File: src/rtl/vec_issue_ctrl.sv
// vec_issue_ctrl: vector issue sequencer driving start/FU/VL/mask broadcasts to the register files
module vec_issue_ctrl #(
    parameter int NREG      = 8,
    parameter int LOGDEPTH  = 6,
    parameter int RES_EXTRA = 4
) (
    input  logic                clk,
    input  logic                rst,
    input  logic                i_valid,
    input  logic [2:0]          i_vi,
    input  logic [2:0]          i_vj,
    input  logic [2:0]          i_vk,
    input  logic                i_use_vj,
    input  logic                i_use_vk,
    input  logic [2:0]          i_fu,
    input  logic [LOGDEPTH:0]   i_vl,
    input  logic [63:0]         i_vm,
    input  logic [NREG-1:0]     i_busy,
    input  logic [NREG-1:0]     i_chain_n,
    output logic                o_ack,
    output logic                o_illegal,
    output logic [NREG-1:0]     o_vread_start,
    output logic [NREG-1:0]     o_vwrite_start,
    output logic [2:0]          o_fu,
    output logic [3:0]          o_fu_time,
    output logic [LOGDEPTH:0]   o_vector_length,
    output logic [63:0]         o_vector_mask,
    output logic [7:0]          o_fu_busy
);
    typedef enum logic [1:0] {IDLE, CHECK, ISSUE, REJECT} state_t;
    localparam logic [LOGDEPTH:0] VL_MAX = (LOGDEPTH+1)'(1 << LOGDEPTH);
    localparam logic [3:0] FU_TIME [8] = '{4'd2, 4'd4, 4'd3, 4'd7, 4'd6, 4'd14, 4'd6, 4'd7};
    state_t            state;
    logic [2:0]        vi, vj, vk, fu;
    logic              use_vj, use_vk;
    logic [LOGDEPTH:0] vl;
    logic [63:0]       vm;
    logic [7:0]        cnt [8];
    logic              bad, j_ok, k_ok, go;
    logic [NREG-1:0]   rd_mask;
    always_comb begin
        bad = i_vl == '0 || i_vl > VL_MAX || (i_use_vj && i_vj == i_vi) || (i_use_vk && i_vk == i_vi);
        // a busy source is still readable during its chain slot
        j_ok = !use_vj || !i_busy[vj] || !i_chain_n[vj];
        k_ok = !use_vk || !i_busy[vk] || !i_chain_n[vk];
        go = cnt[fu] == '0 && !i_busy[vi] && j_ok && k_ok;
        rd_mask = (NREG'(use_vj) << vj) | (NREG'(use_vk) << vk);
        for (int f = 0; f < 8; f++) o_fu_busy[f] = cnt[f] != '0;
    end
    always_ff @(posedge clk) begin
        if (rst) begin
            state <= IDLE;
            o_ack <= 1'b0;
            o_illegal <= 1'b0;
            o_vread_start <= '0;
            o_vwrite_start <= '0;
            o_fu <= '0;
            o_fu_time <= '0;
            o_vector_length <= '0;
            o_vector_mask <= '0;
            for (int f = 0; f < 8; f++) cnt[f] <= '0;
        end else begin
            o_ack <= 1'b0;
            o_illegal <= 1'b0;
            o_vread_start <= '0;
            o_vwrite_start <= '0;
            for (int f = 0; f < 8; f++) if (cnt[f] != '0) cnt[f] <= cnt[f] - 8'd1;
            case (state)
                IDLE: if (i_valid && !o_ack) begin
                    // o_ack still high here means the host has not yet dropped the rejected request
                    vi <= i_vi;
                    vj <= i_vj;
                    vk <= i_vk;
                    use_vj <= i_use_vj;
                    use_vk <= i_use_vk;
                    fu <= i_fu;
                    vl <= i_vl;
                    vm <= i_vm;
                    state <= bad ? REJECT : CHECK;
                end
                CHECK: if (go) begin
                    state <= ISSUE;
                    o_vread_start <= rd_mask;
                    o_vwrite_start <= NREG'(1) << vi;
                    o_fu <= fu;
                    o_fu_time <= FU_TIME[fu];
                    o_vector_length <= vl;
                    o_vector_mask <= vm;
                    o_ack <= 1'b1;
                    cnt[fu] <= 8'(vl) + 8'(RES_EXTRA);
                end
                ISSUE: state <= IDLE;
                REJECT: begin
                    o_ack <= 1'b1;
                    o_illegal <= 1'b1;
                    state <= IDLE;
                end
                default: state <= IDLE;
            endcase
        end
    end
endmodule

File: config.mk
export PLATFORM = ihp-sg13g2
export DESIGN_NAME = vec_issue_ctrl
export DESIGN_NICKNAME = d
export VERILOG_FILES = /design/src/rtl/vec_issue_ctrl.sv
export SDC_FILE = /design/constraint.sdc
export NUM_CORES = 1
export LEC_CHECK = 0
export ABC_AREA = 1
export BUFFER_PORTS_ARGS = -buffer_cell sg13g2_buf_2
export CAP_MARGIN = 10
export CELL_PAD_IN_SITES_DETAIL_PLACEMENT = 1
export CELL_PAD_IN_SITES_GLOBAL_PLACEMENT = 1
export CORE_ASPECT_RATIO = 0.75
export CORE_MARGIN = 22
export CORE_UTILIZATION = 45
export DETAILED_ROUTE_END_ITERATION = 12
export PLACE_DENSITY = 0.8
export SLEW_MARGIN = 20
export SYNTH_ARGS = -nofsm -noshare
export SYNTH_HDL_FRONTEND = slang
export SYNTH_SLANG_ARGS = --single-unit
File: constraint.sdc
create_clock -name clk -period 2.21 [get_ports clk]
set_clock_uncertainty 0.1 [all_clocks]
set_input_delay 0.3315 -clock clk [delete_from_list [all_inputs] [get_ports clk]]
set_output_delay 0.3315 -clock clk [all_outputs]
set_load 0.02 [all_outputs]
File: ihp-sg13g2_excerpts/config.mk
# Excerpt of ihp-sg13g2/config.mk
# A value set with ?= is a default, which the design's own settings replace.
export DONT_USE_CELLS += \
sg13g2_lgcp_1 \
sg13g2_sighold \
sg13g2_slgcp_1 \
sg13g2_dfrbp_2
export CORE_MARGIN ?= 17.5
export PLACE_DENSITY ?= 0.65
export MIN_ROUTING_LAYER    ?= Metal2
export MAX_ROUTING_LAYER    ?= Metal5
File: ihp-sg13g2_excerpts/tech.lef
# Excerpt of ihp-sg13g2/lef/sg13g2_tech.lef
LAYER Metal2
  TYPE ROUTING ;
  DIRECTION VERTICAL ;
  PITCH 0.48 ;
  WIDTH 0.20 ;
END Metal2
LAYER Metal3
  TYPE ROUTING ;
  DIRECTION HORIZONTAL ;
  PITCH 0.42 ;
  WIDTH 0.20 ;
END Metal3
LAYER Metal4
  TYPE ROUTING ;
  DIRECTION VERTICAL ;
  PITCH 0.48 ;
  WIDTH 0.20 ;
END Metal4
LAYER Metal5
  TYPE ROUTING ;
  DIRECTION HORIZONTAL ;
  PITCH 0.42 ;
  WIDTH 0.20 ;
END Metal5
# Excerpt of ihp-sg13g2/lef/sg13g2_stdcell.lef
SITE CoreSite
  CLASS CORE ;
  SIZE 0.48 BY 3.78 ;
END CoreSite
File: ihp-sg13g2_excerpts/setRC.tcl
# Excerpt of ihp-sg13g2/setRC.tcl
# Resistance in kohm and capacitance in pF, per um of wire. Final timing uses extracted values instead.
set_layer_rc -layer Metal2 -resistance 2.53519E-03 -capacitance 1.69121E-04
set_layer_rc -layer Metal3 -resistance 1.54329E-03 -capacitance 1.82832E-04
set_layer_rc -layer Metal4 -resistance 6.31424E-04 -capacitance 1.66454E-04
set_layer_rc -layer Metal5 -resistance 6.84051E-04 -capacitance 8.57431E-05
set_wire_rc -signal -resistance 2.07259E-03 -capacitance 1.73072E-04
set_wire_rc -clock -resistance 2.48603E-03 -capacitance 1.44812E-04
File: ihp-sg13g2_excerpts/cells.lib
/* Parts of the Liberty data used for synthesis and timing (excerpt, values as in the source).
   Cells: for some kinds of gate, the type with the most total area after synthesis (run 1). It also
   covers part of the worst setup path after synthesis (run 1). Some of that path's arcs have their
   delay table, with only the index points near the path's slews and loads. Further tables are
   examples, with their first few index points only. Other cells, attributes and tables are omitted.
   */
/* ihp-sg13g2/lib/sg13g2_stdcell_typ_1p20V_25C.lib */
library (sg13g2_stdcell_typ_1p20V_25C) {
  delay_model : table_lookup;
  capacitive_load_unit (1,pf);
  leakage_power_unit : "1pW";
  time_unit : "1ns";
  voltage_unit : "1V";
  input_threshold_pct_fall : 50;
  input_threshold_pct_rise : 50;
  nom_temperature : 25;
  nom_voltage : 1.2;
  output_threshold_pct_fall : 50;
  output_threshold_pct_rise : 50;
  slew_lower_threshold_pct_fall : 20;
  slew_lower_threshold_pct_rise : 20;
  slew_upper_threshold_pct_fall : 80;
  slew_upper_threshold_pct_rise : 80;
  operating_conditions (sg13g2_stdcell_typ_1p20V_25C) {
    process : 1;
    temperature : 25;
    voltage : 1.2;
  }
  lu_table_template (TIMING_DELAY_7x7ds1) {
    variable_1 : input_net_transition;
    variable_2 : total_output_net_capacitance;
  }
  power_lut_template (passive_POWER_7x1ds1) {
    variable_1 : input_transition_time;
  }
  cell (sg13g2_a21oi_1) {
    area : 9.072;
    cell_leakage_power : 114.477;
    pin (Y) {
      direction : "output";
      function : "!((A1*A2)+B1)";
    }
    pin (A1) {
      direction : "input";
      capacitance : 0.00301392;
    }
    pin (A2) {
      direction : "input";
      capacitance : 0.00304949;
    }
    pin (B1) {
      direction : "input";
      capacitance : 0.00287829;
    }
  }
  cell (sg13g2_dfrbpq_1) {
    area : 48.9888;
    cell_leakage_power : 510.516;
    pin (Q) {
      direction : "output";
      function : "IQ";
      timing () {
        related_pin : "CLK";
        timing_sense : non_unate;
        timing_type : rising_edge;
        cell_fall (TIMING_DELAY_7x7ds1) {
          index_1 ("0.0186, 0.0966, 0.174");
          index_2 ("0.001, 0.0234");
          values ( \
            "0.154285, 0.209118", \
            "0.191894, 0.246853", \
            "0.217177, 0.272107" \
          );
        }
      }
    }
    pin (CLK) {
      direction : "input";
      capacitance : 0.00276968;
      internal_power () {
        rise_power (passive_POWER_7x1ds1) {
          index_1 ("0.0186, 0.0966");
          values ( \
            "0.0110468, 0.0106605" \
          );
        }
      }
    }
    pin (D) {
      direction : "input";
      capacitance : 0.00141962;
    }
    pin (RESET_B) {
      direction : "input";
      capacitance : 0.00508666;
    }
    ff (IQ,IQN) {
      clear : "RESET_B'";
      clocked_on : "CLK";
      next_state : "D";
    }
  }
  cell (sg13g2_mux2_1) {
    area : 18.144;
    cell_leakage_power : 246.339;
    pin (X) {
      direction : "output";
      function : "(!S*A0)+(S*A1)";
    }
    pin (A0) {
      direction : "input";
      capacitance : 0.00278055;
    }
    pin (A1) {
      direction : "input";
      capacitance : 0.00288461;
    }
    pin (S) {
      direction : "input";
      capacitance : 0.00505031;
    }
  }
  cell (sg13g2_nand3_1) {
    area : 9.072;
    pin (Y) {
      direction : "output";
      function : "!(A*B*C)";
      timing () {
        related_pin : "B";
        timing_sense : negative_unate;
        timing_type : combinational;
        cell_fall (TIMING_DELAY_7x7ds1) {
          index_1 ("0.0186, 0.0966, 0.174");
          index_2 ("0.001, 0.0234");
          values ( \
            "0.0533148, 0.188643", \
            "0.0793009, 0.223065", \
            "0.0964369, 0.254611" \
          );
        }
      }
    }
    pin (A) {
      direction : "input";
      capacitance : 0.00287977;
    }
    pin (B) {
      direction : "input";
      capacitance : 0.00300949;
    }
    pin (C) {
      direction : "input";
      capacitance : 0.00297917;
    }
  }
  cell (sg13g2_nor2_2) {
    area : 10.8864;
    pin (Y) {
      direction : "output";
      function : "!(A+B)";
      timing () {
        related_pin : "A";
        timing_sense : negative_unate;
        timing_type : combinational;
        cell_rise (TIMING_DELAY_7x7ds1) {
          index_1 ("0.0186, 0.0966");
          index_2 ("0.001, 0.0234");
          values ( \
            "0.0393946, 0.106203", \
            "0.0627281, 0.136898" \
          );
        }
      }
    }
    pin (A) {
      direction : "input";
      capacitance : 0.00580332;
    }
    pin (B) {
      direction : "input";
      capacitance : 0.00560432;
    }
  }
  cell (sg13g2_o21ai_1) {
    area : 9.072;
    cell_leakage_power : 126.64;
    pin (Y) {
      direction : "output";
      function : "!((A1+A2)*B1)";
      timing () {
        related_pin : "A2";
        timing_sense : negative_unate;
        timing_type : combinational;
        cell_rise (TIMING_DELAY_7x7ds1) {
          index_1 ("0.0186, 0.0966");
          index_2 ("0.001, 0.0234");
          values ( \
            "0.0584838, 0.216364", \
            "0.0878974, 0.251992" \
          );
        }
      }
    }
    pin (A1) {
      direction : "input";
      capacitance : 0.00337155;
    }
    pin (A2) {
      direction : "input";
      capacitance : 0.0033406;
    }
    pin (B1) {
      direction : "input";
      capacitance : 0.00320963;
    }
  }
}
# --- Cells and area after synthesis (run 1), for the excerpt's cell types ---
synth_cells_by_type:
  columns: ["lib_cell", "count", "total_area_um2"]
  rows:
  - ["dfrbpq_1", 250, 12247.2]
  - ["a21oi_1", 143, 1297.3]
  - ["mux2_1", 66, 1197.5]
  - ["o21ai_1", 129, 1170.3]
  - ["nand3_1", 52, 471.7]
  - ["nor2_2", 8, 87.1]
  - ["other types (26)", 530, 4091.1]
  - ["all cells", 1178, 20562.2]

# --- Slew, load and delay along the worst setup path after synthesis (run 1) ---
# No wires, ideal clock.
synth_launch:
  path_type: "register -> register"
  launch_clk_at_ns: 0.0000
synth_arcs:
  columns: ["lib_cell", "arc", "edges", "input_slew_ns", "fanout", "output_load_pF", "arc_delay_ns"]
  rows:
  - ["dfrbpq_1", "CLK->Q", "rise->fall", 0.0000, 3, 0.0109, 0.1696]
  - ["nor2_2", "A->Y", "fall->rise", 0.0429, 4, 0.0145, 0.0882]
  - ["nand3_1", "A->Y", "rise->fall", 0.0792, 3, 0.0111, 0.1289]
  - ["nor3_2", "C->Y", "fall->rise", 0.1205, 4, 0.0119, 0.1260]
  - ["nand3_1", "A->Y", "rise->fall", 0.1231, 3, 0.0256, 0.2423]
  - ["a21oi_1", "A1->Y", "fall->rise", 0.2344, 1, 0.0029, 0.1076]
  - ["nand2_1", "A->Y", "rise->fall", 0.0678, 1, 0.0055, 0.0656]
  - ["nand2_2", "B->Y", "fall->rise", 0.0517, 3, 0.0093, 0.0483]
  - ["nand3_1", "B->Y", "rise->fall", 0.0383, 1, 0.0036, 0.0755]
  - ["buf_4", "A->X", "fall->fall", 0.0668, 5, 0.0183, 0.0976]
  - ["nor2_2", "B->Y", "fall->rise", 0.0305, 4, 0.0174, 0.0856]
  - ["nand2_2", "A->Y", "rise->fall", 0.0915, 3, 0.0139, 0.0810]
  - ["inv_2", "A->Y", "fall->rise", 0.0644, 2, 0.0086, 0.0408]
  - ["nand2_2", "A->Y", "rise->fall", 0.0333, 8, 0.0235, 0.0830]
  - ["buf_4", "A->X", "fall->fall", 0.0917, 10, 0.0304, 0.1182]
  - ["o21ai_1", "A2->Y", "fall->rise", 0.0398, 1, 0.0014, 0.0694]
synth_capture:
  arrival_time_ns: 1.6276
  t_required_ns: 1.9823
  setup_slack_ns: 0.3546

==> reports/qor.tcl, run 1 <==
set qor(status) {completed}
set qor(critPathCaptureType) {register}
set qor(critPathArrivalTime_ps) 2160
set qor(placeableCoreArea_um2) 44800
set qor(die_w_um) 291
set qor(slowest_delay_ps) 240
set qor(area_growth_syn_to_layout_pct) 28.1
set qor(synthesized_instance_count) 1178
set qor(antenna-diode-count) 0
set qor(synth_warnings) 1
set qor(nWellTaps) 0
set qor(starting_density_of_the_core_pct) 45.9
set qor(grt_first_pass_wirelength_um) 72500
set qor(crit_path_cells) {buf_1 -> nand2_1 -> nand3_1 -> nand3_1 -> nand3_1 -> nand3_1 -> nor2b_1 -> nand3_1 -> buf_1 -> nor2b_2 -> nand3_1 -> inv_2 -> buf_1 -> nand2_1 -> a21oi_1}
set qor(post-synth-top-area-fraction_pct) 59.6
set qor(crit_slowest_cell) {dfrbpq_1}
set qor(synth_sequential_area_ratio_pct) 59.6
set qor(kind_of_cell_adding_the_most_delay_to_the_critical_path) {simple AND/OR/NAND/NOR gates}
set qor(synthesis.area_um2) 20600
set qor(combPwrFrac_pct) 23.7
set qor(die_area_um2) 66600
set qor(first_iter_violations) 339
set qor(maxSlewViolCount) 0
set qor(first_global_vias) 9874
set qor(finalSetupViolations) 0
set qor(place_congestion) 0.577
set qor(cell_internal_pwr_uw) 12200
set qor(synth_top_cells_by_area) {dfrbpq_1 60%, a21oi_1 6.3%, mux2_1 5.8%}
set qor(cts_inserted_buffers) 41
set qor(p_leak_uw) 1.14
set qor(min_path_type) {in2reg}
set qor(final-hold-violation-count) 0
set qor(detailed_place_hpwl_um) 37900
set qor(antenna_found_initial) 0
set qor(critPathMaxFanout) 8
set qor(clock_tree.root_cell) {buf_8}
set qor(vias) 9152
set qor(crit_type) {reg2reg}
set qor(finalWirelength_um) 48300
set qor(p_seq_share_pct) 53.3
set qor(cts_num_sinks) 250
set qor(clock_edge_transition_at_the_registers_on_the_reported_setup_and_hold_paths_ps) 30
set qor(buffers_inverters_on_critical_path) 4
set qor(post_drt_via_cell_ratio) 5.30
set qor(detail_route.first_pass.iterations) 4
set qor(global_route.overflow_total) 0
set qor(setup_tns_ps) 0
set qor(pins_over_their_fanout_limit) 0
set qor(critPathRequiredTime_ps) 2280
set qor(maxSlewHeadroom_pct) 87.0
set qor(total_power_uw) 16500
set qor(placement_rows) 48
set qor(boundaryPins) 208
set qor(kind_of_start_point_of_the_critical_path) {register}
set qor(post-route-period-util_pct) 94.5
set qor(power.switching_fraction_pct) 26.1
set qor(crit_path_frequent_cell) {nand3_1}
set qor(timing.hold.ws_ps) 122
set qor(final_nets) 1831
set qor(groute.usage.overall_pct) 9.48
set qor(finalCriticalPeriod_ps) 2090
set qor(drt_drc_violations_left) 0
set qor(htree_levels) 3
set qor(io_buffer_count) 207
set qor(pin_count_of_the_biggest_net_entering_global_routing) 9
set qor(pwr-share-clk_pct) 23.0
set qor(insertion_delay_ps) 290
set qor(timing.max_cap.violations) 0
set qor(power_density_nw_per_um2) 625
set qor(post_synthesis_mean_instance_area_um2) 17.5
set qor(synth_top_area_cell) {dfrbpq_1}
set qor(synth.distinct_cells) 32
set qor(power.ir.vdd_worst_mv) 17.1
set qor(drive_above_1_share_pct) 17.0
set qor(maxClockFrequency_ghz) 0.479
set qor(dieHeight_um) 229
set qor(p_switching_uw) 4310
set qor(route.antenna.remaining_nets) 0
set qor(instances_no_fill) 1726
set qor(fill_cells) 2937
set qor(yosys_register_bits) 250
set qor(tightestPinTransition_ps) 325
set qor(avgRoutedWirePerCell_um) 28.0
set qor(ctsLongestPathBuffers) 3
set qor(placed_cell_count) 1678
set qor(tritoncts_clock_tree) {built}
layout make-up:
cell class	instances	area, um2	share of cell area [%]
Sequential cell	250	12200	46.5
Multi-Input combinational cell	717	7030	26.7
Timing Repair Buffer	315	2710	10.3
Tie cell	250	1810	6.89
Clock buffer	42	1710	6.49
Inverter	152	833	3.16
Yosys cell counts, drive strengths merged:
library cell and number:
nor2b 11, xnor2 23, a21o 2, tiehi 1
a21oi 144, nor4 1, o21ai 129, inv 152
nand3b 5, nand4 8, and3 1, nand2 143
and2 2, and4 1, nand3 52, xor2 4
nor2 82, buf 58, nor3 21, nand2b 11
mux2 66, a22oi 11, dfrbpq 250
worst register-to-register path, stage delays in order, from the launching register on:
cell	delay, ps
dfrbpq_1	240
buf_1	140
nand2_1	80
nand3_1	50
nand3_1	90
nand3_1	70
nand3_1	150
nor2b_1	140
nand3_1	150
buf_1	110
nor2b_2	100
nand3_1	160
inv_2	140
buf_1	110
nand2_1	50
a21oi_1	80
metrics by stage:
step | instance area, um2 | util [%] | setup slack (ps)
finish | 26300 | 58.9 | 121
global route | 26300 | 58.9 | -42.1
CTS | 26300 | 58.7 | 13.2
detailed placement | 24600 | 54.9 | 22.7
global placement | 24600 | 54.9 | 147
floorplan | 22400 | - | 355
worst paths after layout:
path / slack (ps) / startpoint / end / cells after the start
setup reg to reg: 120 / vj[0]$_DFFE_PP_ / cnt[6][4]$_DFFE_PP_ / 15
hold / removal: 120 / rst / o_fu[1]$_SDFFE_PP0P_ / 2
setup / recovery: 120 / vj[0]$_DFFE_PP_ / cnt[6][4]$_DFFE_PP_ / 15
hold reg to reg: 180 / o_vector_length[6]$_SDFFE_PP0P_ / o_vector_length[6]$_SDFFE_PP0P_ / 2
cell usage in the layout, fill, tap and decap left out, types with 10 or more instances in the layout:
master	count
a21oi_1	143
a22oi_1	11
buf_1	91
buf_16	33
buf_2	220
dfrbpq_1	250
inv_1	149
mux2_1	66
nand2_1	136
nand3_1	52
nor2_1	73
nor2b_1	10
nor3_1	16
o21ai_1	129
tiehi	250
xnor2_1	23
sequential cells by signal, summed over array words and instances, names as in the netlist, named ones only:
| signal | cells |
|---|---|
| cnt | 64 |
| o_vector_mask | 64 |
| vm | 64 |
| o_vread_start | 8 |
| o_vwrite_start | 8 |
| o_vector_length | 7 |
| vl | 7 |
| o_fu_time | 4 |
| fu | 3 |
| o_fu | 3 |
| vi | 3 |
| vj | 3 |
| vk | 3 |
| state | 2 |
| o_ack | 1 |
| o_illegal | 1 |
| use_vj | 1 |
| use_vk | 1 |
metal layers:
metal	global-route usage, %	vias up	share of wire (%)	wire [um]
Metal1	-	4938	-	-
Metal2	24.9	4137	57	27500
Metal3	14.3	75	42	20100
Metal4	0	2	1.2	557
Metal5	0	-	0.15	73
cell families (layout without fill, tap and decap cells):
logic type	count (synthesis)	count (layout)	share of synthesized area (%)
compound gates	286	286	12.8
simple gates	338	338	13.6
xor+xnor	27	27	1.91
other cells	1	250	0.0353
buf+inv	210	509	6.28
flops	250	250	59.6
mux	66	66	5.82
power by group through the flow:
| stage | clock (uW) | combinational, uW | sequential, uW |
|---|---|---|---|
| 6_report | 3790 | 3900 | 8780 |
| 5_1_grt | 4000 | 4370 | 8900 |
| 4_1_cts | 3830 | 3910 | 8790 |
| 3_5_place_dp | 0 | 3850 | 8820 |
| 3_3_place_gp | 0 | 3720 | 8770 |
| 2_1_floorplan | 0 | 2460 | 8720 |
repair_timing:
action | 4_1_cts | 5_1_grt
setup buffers | 0 | 6
endpoints found under the hold margin | 0 | 0
hold buffers | 0 | 0
resized for setup | 1 | 7
gates cloned | 0 | 0
pin swaps | 0 | 6
setup endpoints to repair | 2 | 59
Note: power is estimated with default switching activity, not from simulation.
==> run 2: changes to the inputs <==
Settings changed: CORE_UTILIZATION 45 to 40, PLACE_DENSITY 0.8 to 0.72.
==> reports/qor.tcl, run 2 (same netlist as run 1, synthesis figures left out) <==
set qor(power.switching_fraction_pct) 26.0
set qor(tritoncts_clock_tree) {built}
set qor(clock_edge_transition_at_the_registers_on_the_reported_setup_and_hold_paths_ps) 20
set qor(die_area_um2) 73500
set qor(slowest_delay_ps) 210
set qor(antenna_found_initial) 0
set qor(pin_count_of_the_biggest_net_entering_global_routing) 9
set qor(route.antenna.remaining_nets) 0
set qor(crit_type) {reg2reg}
set qor(timing.hold.ws_ps) 121
set qor(detail_route.first_pass.iterations) 5
set qor(placed_cell_count) 1673
set qor(clock_tree.root_cell) {buf_8}
set qor(tightestPinTransition_ps) 328
set qor(first_global_vias) 9891
set qor(critPathMaxFanout) 6
set qor(placement_rows) 51
set qor(post-route-period-util_pct) 93.6
set qor(total_power_uw) 16500
set qor(timing.max_cap.violations) 0
set qor(pwr-share-clk_pct) 22.8
set qor(place_congestion) 0.565
set qor(nWellTaps) 0
set qor(maxClockFrequency_ghz) 0.483
set qor(critPathRequiredTime_ps) 2290
set qor(drt_drc_violations_left) 0
set qor(min_path_type) {in2reg}
set qor(status) {completed}
set qor(die_w_um) 306
set qor(pins_over_their_fanout_limit) 0
set qor(insertion_delay_ps) 300
set qor(final-hold-violation-count) 0
set qor(p_seq_share_pct) 52.9
set qor(placeableCoreArea_um2) 50400
set qor(cell_internal_pwr_uw) 12200
set qor(critPathArrivalTime_ps) 2150
set qor(cts_hold_buffers) 0
set qor(finalCriticalPeriod_ps) 2070
set qor(kind_of_start_point_of_the_critical_path) {register}
set qor(final_nets) 1840
set qor(finalWirelength_um) 46800
set qor(boundaryPins) 208
set qor(final_cell_mix) {250 x tiehi, 249 x dfrbpq_1, 218 x buf_2, 150 x inv_1, 142 x a21oi_1}
set qor(combPwrFrac_pct) 24.3
set qor(crit_slowest_cell) {dfrbpq_1}
set qor(cts_num_sinks) 250
set qor(p_leak_uw) 1.48
set qor(crit_path_cells) {nor3_2 -> nand2_2 -> nor3_2 -> nor2_1 -> nand2_1 -> nand2_1 -> nand2_1 -> nor2b_2 -> nand3_1 -> buf_4 -> buf_1 -> nor2_2 -> nand2_2 -> inv_2 -> nand2_2 -> buf_8 -> nor2_1 -> a21oi_1}
set qor(finalSetupViolations) 0
set qor(post_drt_via_cell_ratio) 5.23
set qor(detailed_place_hpwl_um) 37500
set qor(maxSlewHeadroom_pct) 86.9
set qor(io_buffer_count) 207
set qor(drive_above_1_share_pct) 18.2
set qor(grt_first_pass_wirelength_um) 69900
set qor(power.ir.vdd_worst_mv) 20.4
set qor(power_density_nw_per_um2) 623
set qor(instances_no_fill) 1735
set qor(cts_inserted_buffers) 41
set qor(ctsLongestPathBuffers) 3
set qor(most_frequent_standard_cell_in_the_layout_excluding_fill_and_tap_cells) {tiehi}
set qor(avgRoutedWirePerCell_um) 27.0
set qor(reg_top3) {cnt: 64 flops, o_vector_mask: 64 flops, vm: 64 flops}
set qor(maxSlewViolCount) 0
set qor(global_route.overflow_total) 0
set qor(htree_levels) 3
set qor(critPathCaptureType) {register}
set qor(first_iter_violations) 339
set qor(p_switching_uw) 4300
set qor(starting_density_of_the_core_pct) 40.8
set qor(dieHeight_um) 240
set qor(area_growth_syn_to_layout_pct) 29.2
set qor(antenna-diode-count) 0
set qor(vias) 9077
set qor(fill_cells) 3384
set qor(groute.usage.overall_pct) 8.22
run 2: power by group through the flow:
stage,Clock [uW],Sequential (uW),Combinational (uW)
4_1_cts,3840,8760,3910
5_1_grt,3990,8880,4490
6_report,3780,8750,4010
3_5_place_dp,0,8810,3870
2_1_floorplan,0,8720,2460
3_3_place_gp,0,8770,3770
run 2: path summary, 6_finish.rpt:
| path | start | to | slack [ps] | cells after the start |
|---|---|---|---|---|
| min reg2reg | o_vector_mask[6]$_SDFFE_PP0P_ | o_vector_mask[6]$_SDFFE_PP0P_ | 190 | 2 |
| min | i_use_vk | use_vk$_DFFE_PP_ | 120 | 3 |
| max reg2reg | cnt[6][0]$_DFFE_PP_ | cnt[5][3]$_DFFE_PP_ | 140 | 18 |
| max | cnt[6][0]$_DFFE_PP_ | cnt[5][3]$_DFFE_PP_ | 140 | 18 |
run 2: critical path: cells and delay by family (launching register included):
family	cells	cell delay (ps)
and+or+nand+nor	13	1220
DFF	1	210
buffers and inverters	4	380
AOI/OAI and AO/OA	1	40
run 2: area by class of cell:
| class | count | area (um2) | area share (%) |
|---|---|---|---|
| multi-input combinational | 717 | 7090 | 26.7 |
| sequential | 250 | 12200 | 46.1 |
| tie | 250 | 1810 | 6.83 |
| clock buffer | 42 | 1710 | 6.43 |
| inverter | 152 | 831 | 3.13 |
| timing repair buffer | 324 | 2880 | 10.8 |
run 2: per-stage QoR:
step	TNS [ps]	util, %	worst slack (ps)	area (um2)
after floorplan	0	-	355	22400
after global placement	-86.3	48.8	-36.0	24600
after detailed placement	-4160	48.8	-128	24600
after CTS	0	52.3	12.5	26400
after global routing	-94.9	52.7	-26.6	26600
final	0	52.7	141	26600
run 2: what timing repair did:
item                       in CTS  in global routing
setup buffers                   5                 15
setup endpoints to repair     115                139
resized for setup               0                 21
pin swaps                       1                 14
run 2: per-layer routing:
layer	up-vias	GRT usage (%)	wire, um
Metal5	-	0	0
Metal4	0	0	270
Metal3	63	13.1	20300
Metal2	4060	20.6	26300
Metal1	4954	-	-
==> run 3: changes to the inputs <==
Settings changed: ABC_AREA 1 to unset, GPL_TIMING_DRIVEN set to 0, PLACE_DENSITY 0.72 to 0.7.
==> reports/qor.tcl, run 3 <==
set qor(critPathRequiredTime_ps) 2280
set qor(post-route-period-util_pct) 93.6
set qor(nWellTaps) 0
set qor(tightestPinTransition_ps) 734
set qor(drt-metal2-wl_um) 29100
set qor(antenna-diode-count) 0
set qor(maxSlewHeadroom_pct) 70.7
set qor(cts_inserted_buffers) 41
set qor(die_w_um) 312
set qor(clock_tree.root_cell) {buf_8}
set qor(worst-r2r-cell-count) 11
set qor(power_density_nw_per_um2) 655
set qor(starting_density_of_the_core_pct) 40.2
set qor(yosys_register_bits) 250
set qor(final-hold-violation-count) 0
set qor(pin_count_of_the_biggest_net_entering_global_routing) 9
set qor(detailed_place_hpwl_um) 42200
set qor(tritoncts_clock_tree) {built}
set qor(post-route-cell-area_um2) 27600
set qor(worst_hold_path.num_cells) 3
set qor(groute.usage.overall_pct) 9.02
set qor(metal4_length_um) 361
set qor(die_area_um2) 76600
set qor(worst_slack_ps) 141
set qor(synth_sequential_area_ratio_pct) 56.7
set qor(vias) 9217
set qor(timing.hold.ws_ps) 105
set qor(first_iter_violations) 376
set qor(synth_warnings) 1
set qor(wire_length_on_metal3_um) 24000
set qor(placement_rows) 53
set qor(first_global_vias) 10400
set qor(insertion_delay_ps) 300
set qor(place_congestion) 0.538
set qor(avgRoutedWirePerCell_um) 32.5
set qor(placedInstanceArea_um2) 25700
set qor(grt_setup_unrepaired) {yes}
set qor(boundaryPins) 208
set qor(io_buffer_count) 207
set qor(maxSlewViolCount) 0
set qor(finalWirelength_um) 53500
set qor(route.antenna.remaining_nets) 0
set qor(global_route.overflow_total) 0
set qor(post_synthesis_mean_instance_area_um2) 19.9
set qor(htree_levels) 3
set qor(critPathArrivalTime_ps) 2140
set qor(drive_above_1_share_pct) 19.4
set qor(clock_edge_transition_at_the_registers_on_the_reported_setup_and_hold_paths_ps) 30
set qor(synthesis.area_um2) 21600
set qor(p_leak_uw) 1.65
set qor(finalCriticalPeriod_ps) 2070
set qor(post-synth-top-area-fraction_pct) 56.7
set qor(timing.max_cap.violations) 0
set qor(synthesized_instance_count) 1085
set qor(cts_num_sinks) 250
set qor(synth_top_cells_by_area) {dfrbpq_1 57%, mux2_1 12%, o21ai_1 4.3%}
set qor(antenna_found_initial) 0
set qor(kind_of_start_point_of_the_critical_path) {register}
set qor(power.ir.vdd_worst_mv) 12.1
set qor(pins_over_their_fanout_limit) 0
set qor(post_drt_via_cell_ratio) 5.60
set qor(dp_slack_ps) -327
set qor(placeableCoreArea_um2) 53700
set qor(final_cell_mix) {250 x dfrbpq_1, 250 x tiehi, 243 x buf_2, 144 x mux2_1, 106 x buf_1}
set qor(final_nets) 1752
set qor(finalSetupViolations) 0
set qor(synth_top_area_cell) {dfrbpq_1}
set qor(ctsLongestPathBuffers) 3
set qor(maxClockFrequency_ghz) 0.483
set qor(netlist_top_cells_count) {250 x dfrbpq_1, 144 x mux2_1, 103 x o21ai_1, 99 x a21oi_1, 85 x nand3_1}
set qor(min_path_type) {in2reg}
set qor(critPathCaptureType) {register}
set qor(critPathMaxFanout) 8
set qor(reg_top3) {cnt: 64 flops, o_vector_mask: 64 flops, vm: 64 flops}
set qor(crit_type) {reg2reg}
set qor(synth_most_common_cell) {dfrbpq_1}
set qor(cts_hold_buffers) 0
set qor(grt_first_pass_wirelength_um) 79200
set qor(drt_drc_violations_left) 0
set qor(area_growth_syn_to_layout_pct) 27.6
set qor(synth.distinct_cells) 34
set qor(detail_route.first_pass.iterations) 4
set qor(status) {completed}
set qor(dieHeight_um) 245
set qor(synth-main-ff-cell) {dfrbpq_1}
==> run 3: cell type report <==
type	count	area, um2
buffer	95	846
clock buffer	42	1710
fill	3487	26100
inverter	20	111
multi-input combinational	719	8430
sequential	250	12200
tie	250	1810
timing repair buffer	271	2390
==> run 3: per-stage QoR <==
step / TNS (ps) / total power (uW) / instances / utilization [%]
5_1_grt: -5.08 / 18900 / 1647 / 51.3
2_1_floorplan: 0 / 12100 / 1334 / -
4_1_cts: 0 / 18100 / 1644 / 51.2
3_3_place_gp: 0 / 13700 / 1541 / 47.1
3_5_place_dp: -8930 / 14200 / 1602 / 47.9
6_report: 0 / 18100 / 1647 / 51.3
==> run 3: what timing repair did <==
action                                  CTS  global route
endpoints found under the hold margin     0             0
pin swaps                                 3             5
endpoints found under the setup margin   83            78
gates resized for setup                   9            15
setup buffers                             0             3
==> run 3: cell families (layout without fill, tap and decap cells) <==
| logic type | count (synthesis) | count (layout) | synth area share [%] |
|---|---|---|---|
| muxes | 150 | 150 | 13.2 |
| AOI/OAI and AO/OA | 220 | 220 | 9.52 |
| buffers and inverters | 115 | 428 | 4.42 |
| DFF | 250 | 250 | 56.7 |
| and+or+nand+nor | 315 | 315 | 13.9 |
| xor gates and xnor gates | 34 | 34 | 2.29 |
| other | 1 | 250 | 0.0336 |
==> run 3: worst max-delay path, cell delays in order, from the launching register on <==
cell	delay, ps
dfrbpq_1	190
or4_1	210
buf_4	100
nand3b_1	160
a21o_1	190
a221oi_1	160
buf_4	130
buf_4	150
buf_2	120
buf_1	190
nand3_1	140
a21oi_1	90
==> run 3: final timing paths <==
kind | from | endpoint | slack [ps]
min | i_vl[2] | vl[2]$_DFFE_PP_ | 110
max reg2reg | cnt[2][0]$_DFFE_PP_ | o_vector_mask[20]$_SDFFE_PP0P_ | 140
min reg2reg | o_vector_mask[10]$_SDFFE_PP0P_ | o_vector_mask[10]$_SDFFE_PP0P_ | 200
max | cnt[2][0]$_DFFE_PP_ | o_vector_mask[20]$_SDFFE_PP0P_ | 140
==> run 3: per-layer routing <==
metal   up-vias  global-route usage [%]  share of wire, %
Metal5        -                       0                 0
Metal4        0                       0              0.67
Metal3       46                    14.8                45
Metal2     4238                    21.9                54
Metal1     4933                       -                 -
==> run 3: where the power goes <==
part | internal [uW] | switching [uW]
clock network | 2470 | 1370
logic | 2330 | 3220
registers | 8030 | 632
total | 12800 | 5220
